$ cat src/rtl/k12a_fetch_unit_pkg.sv
// Shared definitions for the K12A fetch/sequencing stage.
//   fetch_state_t     : fetch sequencer state encoding
//   K12A_OPCODE_SKIP  : 5-bit major opcode of the skip instruction class
//   is_skip_opcode()  : true when an instruction word belongs to the skip class
package k12a_fetch_unit_pkg;

  typedef enum logic [1:0] {
    FETCH_STATE_HI      = 2'd0,
    FETCH_STATE_LO      = 2'd1,
    FETCH_STATE_EXECUTE = 2'd2
  } fetch_state_t;

  localparam logic [4:0] K12A_OPCODE_SKIP = 5'b10110;

  function automatic logic is_skip_opcode(input logic [15:0] word);
    return word[15:11] == K12A_OPCODE_SKIP;
  endfunction

endpackage

$ cat src/rtl/k12a_fetch_unit_if.sv
// Byte-wide instruction memory read bus.
//   mem_addr  : byte address of the current read
//   mem_rd    : read request
//   mem_ready : read completes this cycle, mem_rdata valid
//   mem_rdata : read data
// master = fetch unit, slave = instruction memory.
interface k12a_fetch_unit_if;
  logic [15:0] mem_addr;
  logic        mem_rd;
  logic        mem_ready;
  logic [7:0]  mem_rdata;

  modport master (output mem_addr, mem_rd, input mem_ready, mem_rdata);
  modport slave  (input mem_addr, mem_rd, output mem_ready, mem_rdata);
endinterface

$ cat src/rtl/k12a_fetch_unit.sv
// K12A instruction fetch and sequencing stage.
// Owns the program counter, assembles each 16-bit instruction from two
// big-endian byte reads (high byte at pc, low byte at pc+1), presents it to
// the ALU/control logic and nullifies the instruction following a taken skip.
// Ports:
//   clock, reset_n : clock and synchronous active-low reset
//   mem            : byte read bus (master side)
//   pc, inst       : program counter and instruction register
//   inst_valid     : instruction in EXECUTE and not nullified
//   is_skip        : valid instruction is of the skip class
//   exec_done      : control unit finished executing inst (EXECUTE only)
//   alu_condition  : condition result, sampled with exec_done
//   pc_load        : jump request, sampled with exec_done
//   pc_load_value  : jump target
module k12a_fetch_unit
  import k12a_fetch_unit_pkg::*;
#(
  parameter logic [15:0] RESET_PC = 16'h0000
) (
  input  logic                      clock,
  input  logic                      reset_n,
  k12a_fetch_unit_if.master         mem,
  output logic [15:0]               pc,
  output logic [15:0]               inst,
  output logic                      inst_valid,
  output logic                      is_skip,
  input  logic                      exec_done,
  input  logic                      alu_condition,
  input  logic                      pc_load,
  input  logic [15:0]               pc_load_value
);

  fetch_state_t state, state_next;
  logic [15:0]  pc_next;
  logic [15:0]  inst_next;
  logic [15:0]  pc_inc;
  logic         skip_pending, skip_next;
  logic         mem_rd_int;

  // Natural 16-bit overflow gives the required wrap from 16'hFFFF to 16'h0000.
  assign pc_inc       = pc + 16'd1;
  assign mem.mem_addr = pc;
  assign mem.mem_rd   = mem_rd_int;

  always_comb begin
    // NOTE: every signal written here gets a default first so no path leaves
    // it unassigned; otherwise synthesis infers a latch to hold the old value.
    state_next = state;
    pc_next    = pc;
    inst_next  = inst;
    skip_next  = skip_pending;
    mem_rd_int = 1'b0;
    inst_valid = 1'b0;
    is_skip    = 1'b0;

    unique case (state)
      FETCH_STATE_HI: begin
        mem_rd_int = 1'b1;
        if (mem.mem_ready) begin
          inst_next[15:8] = mem.mem_rdata;
          pc_next         = pc_inc;
          state_next      = FETCH_STATE_LO;
        end
      end

      FETCH_STATE_LO: begin
        mem_rd_int = 1'b1;
        if (mem.mem_ready) begin
          inst_next[7:0] = mem.mem_rdata;
          pc_next        = pc_inc;
          state_next     = FETCH_STATE_EXECUTE;
        end
      end

      FETCH_STATE_EXECUTE: begin
        if (skip_pending) begin
          // Nullified slot: control inputs are ignored and the slot lasts one
          // cycle. Clearing skip_pending here stops a skipped skip from chaining.
          skip_next  = 1'b0;
          state_next = FETCH_STATE_HI;
        end else begin
          inst_valid = 1'b1;
          is_skip    = is_skip_opcode(inst);
          if (exec_done) begin
            state_next = FETCH_STATE_HI;
            if (pc_load) begin
              // A jump retargets the stream, so a pending skip is dropped.
              pc_next   = pc_load_value;
              skip_next = 1'b0;
            end else begin
              skip_next = is_skip && alu_condition;
            end
          end
        end
      end

      default: state_next = FETCH_STATE_HI;
    endcase

    // Outputs are forced idle while reset is asserted, even before the first
    // edge has cleared the state registers.
    if (!reset_n) begin
      mem_rd_int = 1'b0;
      inst_valid = 1'b0;
      is_skip    = 1'b0;
    end
  end

  always_ff @(posedge clock) begin
    // NOTE: non-blocking assignments so every register samples pre-edge values
    // regardless of statement order.
    if (!reset_n) begin
      state        <= FETCH_STATE_HI;
      pc           <= RESET_PC;
      inst         <= 16'h0000;
      skip_pending <= 1'b0;
    end else begin
      state        <= state_next;
      pc           <= pc_next;
      inst         <= inst_next;
      skip_pending <= skip_next;
    end
  end

endmodule

$ cat src/flat_wrapper.sv
// flat-port wrapper written by rule: the top's interface ports become plain ports
module k12a_fetch_unit_flat import k12a_fetch_unit_pkg::*;
#(
  parameter logic [15:0] RESET_PC = 16'h0000
)
  (clock, reset_n, pc, inst, inst_valid, is_skip, exec_done, alu_condition, pc_load, pc_load_value, mem_mem_addr, mem_mem_rd, mem_mem_ready, mem_mem_rdata);
  k12a_fetch_unit_if mem_i ();
  input  logic clock;
  input  logic reset_n;
  output logic [15:0] pc;
  output logic [15:0] inst;
  output logic inst_valid;
  output logic is_skip;
  input  logic exec_done;
  input  logic alu_condition;
  input  logic pc_load;
  input  logic [15:0] pc_load_value;
  output wire logic [$bits(mem_i.mem_addr)-1:0] mem_mem_addr;
  output wire logic [$bits(mem_i.mem_rd)-1:0] mem_mem_rd;
  input wire logic [$bits(mem_i.mem_ready)-1:0] mem_mem_ready;
  input wire logic [$bits(mem_i.mem_rdata)-1:0] mem_mem_rdata;
  assign mem_mem_addr = mem_i.mem_addr;
  assign mem_mem_rd = mem_i.mem_rd;
  assign mem_i.mem_ready = mem_mem_ready;
  assign mem_i.mem_rdata = mem_mem_rdata;
  k12a_fetch_unit #(.RESET_PC(RESET_PC)) u_core (.clock(clock), .reset_n(reset_n), .mem(mem_i), .pc(pc), .inst(inst), .inst_valid(inst_valid), .is_skip(is_skip), .exec_done(exec_done), .alu_condition(alu_condition), .pc_load(pc_load), .pc_load_value(pc_load_value));
endmodule
$ cat config.mk
export PLATFORM = ihp-sg13g2
export DESIGN_NAME = k12a_fetch_unit_flat
export DESIGN_NICKNAME = d
export VERILOG_FILES = /design/src/rtl/k12a_fetch_unit_pkg.sv /design/src/rtl/k12a_fetch_unit_if.sv /design/src/rtl/k12a_fetch_unit.sv /design/src/flat_wrapper.sv
export SDC_FILE = /design/constraint.sdc
export NUM_CORES = 1
export LEC_CHECK = 0
export BUFFER_PORTS_ARGS = -buffer_cell sg13g2_buf_2
export CAP_MARGIN = 20
export CORE_ASPECT_RATIO = 0.8
export CORE_MARGIN = 20
export CORE_UTILIZATION = 50
export CTS_CLUSTER_SIZE = 4
export DETAILED_ROUTE_END_ITERATION = 12
export HOLD_SLACK_MARGIN = 0.06
export PLACE_DENSITY = 0.83
export SKIP_LAST_GASP = 1
export SYNTH_ARGS = -nofsm -noshare
export SYNTH_HDL_FRONTEND = slang
export SYNTH_SLANG_ARGS = --single-unit
$ cat constraint.sdc
create_clock -name clock -period 3.5 [get_ports clock]
set_input_delay 0.35 -clock clock [delete_from_list [all_inputs] [get_ports clock]]
set_output_delay 0.35 -clock clock [all_outputs]
set_load 0.01 [all_outputs]
==> results_dict.tcl, run 1 <==
set metrics [dict create \
    yosysSeqAreaShare 0.4619 \
    taps 0 \
    netlist_area_um2 3712 \
    fin_setup_tns_ns 0 \
    rsz0062_at_grt "no" \
    port_buffers 80 \
    vias 2094 \
    peakVddDrop_mv 1.561 \
    hold_ws_ns 0.2986 \
    crit_fanout 8 \
    insertion_delay_ns 0.22 \
    via_per_inst 5.614 \
    hold_class "reg -> reg" \
    skew_ns 0.005008 \
    cap_violations 0 \
    start_kind "flip-flop" \
    cts_resized 0 \
    min_period_over_period 0.4622 \
    power_uw 859.4 \
    p_sw_uw 162.1 \
    gp_congestion 0.5315 \
    die_h_um 117.1 \
    maxSlewHeadroom 0.8628 \
    drv_fanout 0 \
    ys_ff_latch 35 \
    switching_share 0.1887 \
    register_area_um2 1715 \
    rows 19 \
    die_area_um2 15960 \
    postCtsSetupRepairBufs 0 \
    worstPathRequired_ns 3.15 \
    nets 400 \
    end_kind "primary output" \
    hold_viol 0 \
    p_leak_uw 0.1486 \
    fmax_ghz 0.6182 \
    grt_use_total 0.08038 \
    grt-ovfl-total 0 \
    avgSynthCellArea_um2 14.56 \
    dp_hpwl_mm 7.387 \
    drive_above_1_share 0.2466 \
    tightest_slew_ns 0.3440 \
    yosys_warnings 1 \
    clk_pin_slew_ns 0.04 \
    fin_ws_ns 1.882 \
    maxSlewViolCount 0 \
    criticalPathCategory "reg -> out" \
    drtIter0Drc 216 \
    area_growth_pct 28.49 \
    grt_pass1_wl_mm 14.05 \
    drt-total-wl_mm 9.136 \
    power_frac_seq 0.668 \
    multi_input_area_um2 1742 \
    hold_buffers 0 \
    regToRegSetupSlack_ns 1.99 \
    status "complete, no violations" \
    p_clk_frac 0.225 \
    initial_utilization 0.5384 \
    power.density_nw_per_um2 180.2 \
    post-place-ws_ns 2.017 \
    grt_pass1_vias 2140 \
    power.share.combinational 0.106 \
    ant_nets 0 \
    synth_area_leader_cell "dfrbpq_1" \
    fin_area_um2 4770 \
    arrival_ns 1.27 \
    cts_root_buf "buf_4" \
    ios 81 \
    fin_crit_ns 1.618 \
    n_fill_cell 388 \
    cts_num_sinks 35 \
    max-clock-path-buffers 2 \
    die_w_um 136.3 \
    dr.pass1.iters 4 \
    p_int_uw 697.1 \
    setup_viol 0 \
    drt-wirelength-per-cell_um 24.49 \
    numCtsBuffers 9 \
    grt_max_degree 9 \
    netlist.area_leader.share 0.4619 \
    synth_cell_types 27 \
    cts_tree "built" \
    synth.top_cells.by_area "dfrbpq_1, a21oi_1, buf_1, nand2_1, o21ai_1" \
    n_antenna_cell 0 \
    core_area_um2 6895 \
    antenna_found_initial 0 \
    drcViolationCount 0 \
    htreeDepth 3 \
    dpl_cell_area_um2 4612 \
    synth_cells 255 \
]
-- logic make-up after synthesis --
| logic type | Yosys count | synth area share |
|---|---|---|
| flip-flops | 35 | 0.4619 |
| buffers and inverters | 36 | 0.06696 |
| multiplexers | 5 | 0.02444 |
| AO/OA/AOI/OAI | 66 | 0.1710 |
| other | 1 | 0.001955 |
| AND/OR/NAND/NOR | 111 | 0.2698 |
| XOR/XNOR | 1 | 0.003910 |
-- per-stage QoR --
step                  util  std cells
global placement    0.6689        359
detailed placement  0.6689        359
global route        0.6918        373
finish              0.6918        373
floorplan                -        289
CTS                 0.6918        373
-- cells in the mapped netlist (all sizes together) --
| library cell | instances |
|---|---|
| dfrbpq | 35 |
| a21oi | 32 |
| buf | 29 |
| nand2 | 29 |
| o21ai | 22 |
| nor2 | 21 |
| nand3 | 14 |
| nor3 | 13 |
| inv | 7 |
| a22oi | 6 |
| and2 | 6 |
| mux2 | 5 |
| a21o | 4 |
| and4 | 4 |
| nand2b | 4 |
| nand3b | 4 |
| nor2b | 4 |
| nor4 | 4 |
| nand4 | 3 |
| a221oi | 2 |
| and3 | 2 |
| or2 | 2 |
| or3 | 1 |
| tiehi | 1 |
| xnor2 | 1 |
-- critical path, cell delays in order, from the launching register on --
cell and delay [ns]:
dfrbpq_1 0.25, buf_1 0.20, nand2b_1 0.24, or2_1 0.18
nor2_1 0.07, buf_2 0.10
-- power by group through the flow --
| stage | registers, µW | logic [µW] | clock network, µW |
|---|---|---|---|
| 4_1_cts | 574 | 91.3 | 200 |
| 2_1_floorplan | 580 | 47.5 | 0 |
| 5_1_grt | 575 | 102 | 218 |
| 6_report | 574 | 91.4 | 194 |
| 3_5_place_dp | 581 | 90.8 | 0 |
| 3_3_place_gp | 580 | 90.1 | 0 |
-- cell usage in the layout (no fill, tap or decap), drive strengths merged, types with 2 or more instances in the layout --
master and n:
and4 4, nor4 4, dfrbpq 35, nand3b 4, a221oi 2, a21o 4, o21ai 22, nand2 29
and3 2, nand4 3, nor2b 4, nor2 21, mux2 5, nor3 13, a21oi 32, inv 12
nand2b 4, or2 2, nand3 14, and2 6, buf 108, tiehi 35, a22oi 6
-- sequential cells by signal, indices dropped and copies added, names as in the netlist --
register             flops
u_core.mem.mem_addr     16
u_core.skip_pending      1
u_core.state             2
u_core.inst             16
-- worst paths after layout --
kind	start	endpoint	cells after the start
worst max-delay path	u_core.state[1]$_SDFFE_PN0P_	is_skip	5
worst min-delay path	u_core.inst[0]$_SDFFE_PN0P_	u_core.inst[0]$_SDFFE_PN0P_	2
worst max register to register	u_core.state[1]$_SDFFE_PN0P_	u_core.mem.mem_addr[5]$_SDFFE_PN0P_	7
worst min register to register	u_core.inst[0]$_SDFFE_PN0P_	u_core.inst[0]$_SDFFE_PN0P_	2
-- per-layer routing --
layer	global-route usage	wire [µm]	vias up
Metal1	-	-	1103
Metal2	0.1917	4405	929
Metal3	0.1350	4388	58
Metal4	0	322	4
Metal5	0	19	-
-- layout make-up --
class                   count  share of cell area
multi-input cells         183              0.3652
flip-flops and latches     35              0.3595
clock buffers               9             0.02739
inverters                   7            0.007988
clock inverters             5            0.005706
tie cells                  35             0.05325
repair buffers             99              0.1811
Note: power is estimated with default switching activity, not from simulation.
==> run 2: changes to the inputs <==
--- a/config.mk
+++ b/config.mk
@@ -5,6 +5,7 @@
 export SDC_FILE = /design/constraint.sdc
 export NUM_CORES = 1
 export LEC_CHECK = 0
+export ABC_AREA = 1
 export BUFFER_PORTS_ARGS = -buffer_cell sg13g2_buf_2
 export CAP_MARGIN = 20
 export CORE_ASPECT_RATIO = 0.8
@@ -13,7 +14,7 @@
 export CTS_CLUSTER_SIZE = 4
 export DETAILED_ROUTE_END_ITERATION = 12
 export HOLD_SLACK_MARGIN = 0.06
-export PLACE_DENSITY = 0.83
+export PLACE_DENSITY = 0.84
 export SKIP_LAST_GASP = 1
 export SYNTH_ARGS = -nofsm -noshare
 export SYNTH_HDL_FRONTEND = slang
==> constraint.sdc (replaced) <==
create_clock -name clock -period 1.6 [get_ports clock]
set_input_delay 0.16 -clock clock [delete_from_list [all_inputs] [get_ports clock]]
set_output_delay 0.16 -clock clock [all_outputs]
set_load 0.01 [all_outputs]
==> results_dict.tcl, run 2 <==
set metrics [dict create \
    die_area_um2 15360 \
    hold_buffers 0 \
    fin_crit_ns 1.536 \
    nets 395 \
    drive_above_1_share 0.2717 \
    netlist_area_um2 3507 \
    synth_cells 244 \
    final_common_cell "buf_2" \
    die_h_um 114.9 \
    hold_start "pc_load_value[9]" \
    end_kind "flip-flop" \
    ant_nets 0 \
    avgSynthCellArea_um2 14.37 \
    skew_ns 0.005916 \
    setup_viol 0 \
    metal2_length_mm 4.488 \
    via_per_inst 5.160 \
    clk_pin_slew_ns 0.04 \
    area_growth_pct 30.26 \
    drcViolationCount 0 \
    p_leak_uw 0.1555 \
    maxSlewViolCount 0 \
    hold_viol 0 \
    taps 0 \
    dr_wl_metal3_mm 3.305 \
    fin_util 0.6831 \
    power.density_nw_per_um2 417.5 \
    vias 1899 \
    hold_depth 3 \
    crit_start "u_core.mem.mem_addr[2]$_SDFFE_PN0P_" \
    dp_hpwl_mm 6.612 \
    n_fill_cell 345 \
    synth_area_leader_cell "dfrbpq_1" \
    max-clock-path-buffers 2 \
    fin_setup_tns_ns 0 \
    netlist.area_leader.share 0.4889 \
    reg2regPathDepth 12 \
    crit_fanout 5 \
    grt_pass1_vias 1864 \
    tightest_slew_ns 0.1959 \
    ys.flop_type "dfrbpq_1" \
    min_period_over_period 0.9602 \
    fmax_ghz 0.6509 \
    peakVddDrop_mv 9.955 \
    grt_use_total 0.07238 \
    insertion_delay_ns 0.23 \
    status "complete, no violations" \
    cts_tree "built" \
    dr.pass1.iters 4 \
    ios 81 \
    yosysSeqAreaShare 0.4889 \
    drv_fanout 0 \
    reg2reg_from "u_core.mem.mem_addr[2]$_SDFFE_PN0P_" \
    drt-total-wl_mm 8.098 \
    arrival_ns 1.64 \
    worstPathRequired_ns 1.71 \
    synth_cell_types 28 \
    ys_ff_latch 35 \
    grt_pass1_wl_mm 11.84 \
    port_buffers 80 \
    synth.top_cells.by_area "dfrbpq_1, a21oi_1, o21ai_1, inv_1, nand2_1" \
    rows 19 \
    rsz0062_at_grt "yes" \
    netlist_top_cells_count "a21oi_1, inv_1, dfrbpq_1" \
    gp_congestion 0.5369 \
    hold_ws_ns 0.1208 \
    antenna_found_initial 0 \
    core_area_um2 6688 \
    criticalPathCategory "reg -> reg" \
    layout_common_cells "buf_2, inv_1, a21oi_1" \
    numCtsBuffers 9 \
    drtIter0Drc 87 \
    power_uw 1907 \
    htreeDepth 3 \
    cts_root_buf "buf_4" \
    cap_violations 0 \
    grt-ovfl-total 0 \
    die_w_um 133.6 \
    start_kind "flip-flop" \
    yosys_warnings 1 \
    n_antenna_cell 0 \
    wl_metal4_um 304 \
    maxSlewHeadroom 0.9219 \
    initial_utilization 0.5244 \
    hold_class "in -> reg" \
    drt-wirelength-per-cell_um 22.01 \
    grt_max_degree 9 \
    cts_num_sinks 35 \
]
==> run 2: kinds of logic after synthesis <==
group,after synthesis,synth area share
simple gates,55,0.1366
buf+inv,68,0.1345
flops,35,0.4889
compound gates,82,0.2255
other cells,1,0.002069
xor+xnor,3,0.01242
==> run 2: layout make-up <==
cell class | count | area, µm² | area share
clock buffer | 9 | 130.6 | 0.02859
multi-input combinational | 140 | 1317 | 0.2883
clock inverter | 5 | 27.22 | 0.005957
inverter | 41 | 226.8 | 0.04964
sequential | 35 | 1718 | 0.3761
tie | 35 | 254.0 | 0.05560
timing repair buffer | 103 | 894.5 | 0.1958
==> run 2: layer usage <==
layer   vias to the layer above  GRT usage  share of wire
Metal1                     1025          -              -
Metal5                        -          0              0
Metal4                        0          0          0.038
Metal2                      821     0.1951           0.55
Metal3                       53     0.1077           0.41
==> run 2: power breakdown <==
part,switching (µW),internal [µW]
clock,213,215
sequential,25.4,1250
combinational,121,86.9
==> run 2: path summary, 6_finish.rpt <==
kind / to / slack, ns
max: u_core.mem.mem_addr[15]$_SDFFE_PN0P_ / 0.06
min: u_core.mem.mem_addr[9]$_SDFFE_PN0P_ / 0.12
max reg2reg: u_core.mem.mem_addr[15]$_SDFFE_PN0P_ / 0.06
min reg2reg: u_core.inst[2]$_SDFFE_PN0P_ / 0.29
==> run 2: worst max-delay path, stage by stage, from the launching register on <==
cell      delay (ns)
dfrbpq_1        0.23
inv_2           0.05
nor3_2          0.10
nand4_1         0.11
buf_2           0.12
nor3_2          0.10
nand4_1         0.21
nor3_2          0.19
nand2_1         0.08
nand2_1         0.04
nand3_1         0.07
nand2_1         0.06
a21oi_2         0.05
==> run 2: per-stage QoR <==
step	cell area, µm²	instances	setup slack, ns
final	4569	368	0.06365
after global routing	4569	368	-0.04518
after CTS	4523	363	0.01919
after detailed placement	4365	349	0.03614
after global placement	4365	349	0.1235
after floorplan	3754	278	0.1697
==> run 2: timing repair <==
item,CTS,global route
endpoints found under the setup margin,0,4
gates resized for setup,0,3
setup buffers,0,5
==> run 3: changes to the inputs <==
--- a/config.mk
+++ b/config.mk
@@ -14,7 +14,7 @@
 export CTS_CLUSTER_SIZE = 4
 export DETAILED_ROUTE_END_ITERATION = 12
 export HOLD_SLACK_MARGIN = 0.06
-export PLACE_DENSITY = 0.84
+export PLACE_DENSITY = 0.88
 export SKIP_LAST_GASP = 1
 export SYNTH_ARGS = -nofsm -noshare
 export SYNTH_HDL_FRONTEND = slang
==> results_dict.tcl, run 3 (synthesis results as in run 2) <==
set metrics [dict create \
    port_buffers 80 \
    grt_max_degree 9 \
    crit_fanout 5 \
    initial_utilization 0.5244 \
    drive_above_1_share 0.2822 \
    skew_ns 0.004378 \
    arrival_ns 1.65 \
    final_common_cell "buf_2" \
    peakVddDrop_mv 3.134 \
    p_leak_uw 0.1546 \
    tightest_slew_ns 0.2295 \
    grt_pass1_vias 1903 \
    maxSlewViolCount 0 \
    grt_util_metal4 0 \
    fmax_ghz 0.6464 \
    max-clock-path-buffers 2 \
    status "complete, no violations" \
    insertion_delay_ns 0.23 \
    metal2_length_mm 4.654 \
    drv_fanout 0 \
    dpl_cell_area_um2 4351 \
    antenna_found_initial 0 \
    min_period_over_period 0.9669 \
    fin_area_um2 4552 \
    regToRegSetupSlack_ns 0.05 \
    fin_ws_ns 0.05291 \
    dr_wl_metal3_mm 3.248 \
    drt-wirelength-per-cell_um 22.35 \
    grtUsagemetal3 0.1091 \
    fin_crit_ns 1.547 \
    numCtsBuffers 9 \
    grt.metal2_usage 0.2051 \
    cts_root_buf "buf_4" \
    core_area_um2 6688 \
    drt-total-wl_mm 8.157 \
    clk_pin_slew_ns 0.04 \
    criticalPathCategory "reg -> reg" \
    die_area_um2 15360 \
    end_kind "flip-flop" \
    die_w_um 133.6 \
    n_antenna_cell 0 \
    layout_common_cells "buf_2, inv_1, a21oi_1" \
    drtIter0Drc 96 \
    hold_viol 0 \
    vias 1929 \
    dr.pass1.iters 4 \
    grt.busiest_layer "Metal2" \
    taps 0 \
    worstPathRequired_ns 1.71 \
    cts_tree "built" \
    nets 392 \
    ios 81 \
    wl_metal4_um 245 \
    fin_setup_tns_ns 0 \
    grt-ovfl-total 0 \
    via_per_inst 5.285 \
    n_fill_cell 354 \
    htreeDepth 3 \
    grt_pass1_wl_mm 12.12 \
    cap_violations 0 \
    setup_viol 0 \
    drcViolationCount 0 \
    dp_hpwl_mm 6.747 \
    ant_nets 0 \
    post-place-ws_ns 0.05786 \
    rows 19 \
    maxSlewHeadroom 0.9085 \
    area_growth_pct 29.80 \
    multi_input_area_um2 1317 \
    register_area_um2 1722 \
    cts_num_sinks 35 \
    start_kind "flip-flop" \
    gp_congestion 0.5430 \
    power.density_nw_per_um2 418.9 \
    die_h_um 114.9 \
    hold_buffers 0 \
    hold_class "in -> reg" \
    grt_use_total 0.07489 \
]
==> run 3: per-stage QoR <==
step                instances  hold slack, ns  utilization  power [µW]
CTS                       361          0.1055       0.6742        1913
global route              365         0.09339       0.6807        1981
finish                    365          0.1129       0.6807        1907
global placement          347          0.2746       0.6506        1482
detailed placement        347          0.2783       0.6506        1490
floorplan                 278          0.2705            -        1396
==> run 3: cell type report <==
class,instances,share of cell area
Clock inverter,5,0.005978
Sequential cell,35,0.3782
Clock buffer,9,0.02870
Tie cell,35,0.05580
Multi-Input combinational cell,140,0.2894
Inverter,41,0.05022
Timing Repair Buffer,100,0.1917
==> run 3: timing repair <==
item / 4_1_cts / 5_1_grt
resized for setup: 0 / 6
setup buffers: 0 / 4
endpoints found under the setup margin: 0 / 8
==> run 3: path summary, 6_finish.rpt <==
| kind | end | from | depth (start not counted) |
|---|---|---|---|
| setup / recovery | u_core.mem.mem_addr[15]$_SDFFE_PN0P_ | u_core.mem.mem_addr[1]$_SDFFE_PN0P_ | 12 |
| hold / removal | u_core.mem.mem_addr[9]$_SDFFE_PN0P_ | pc_load_value[9] | 3 |
| setup reg to reg | u_core.mem.mem_addr[15]$_SDFFE_PN0P_ | u_core.mem.mem_addr[1]$_SDFFE_PN0P_ | 12 |
| hold reg to reg | u_core.inst[6]$_SDFFE_PN0P_ | u_core.inst[6]$_SDFFE_PN0P_ | 2 |
==> run 3: power by group <==
part | total [µW] | internal, µW | switching [µW]
clock network | 423 | 215 | 208
logic | 212 | 87.4 | 125
registers | 1270 | 1250 | 25.0
==> run 3: routing by layer <==
layer	vias up	part of all wire
Metal5	-	0.00098
Metal2	847	0.57
Metal4	2	0.030
Metal3	64	0.40
Metal1	1016	-
==> run 3: critical path, stage by stage (launching register included) <==
cell      delay, ns
dfrbpq_2       0.21
nand2_2        0.07
nor3_2         0.08
nand4_1        0.11
buf_2          0.12
nor3_2         0.09
nand4_1        0.23
nor3_2         0.22
nand2_1        0.09
nand2_1        0.04
nand3_1        0.06
nand2_1        0.06
a21oi_2        0.05
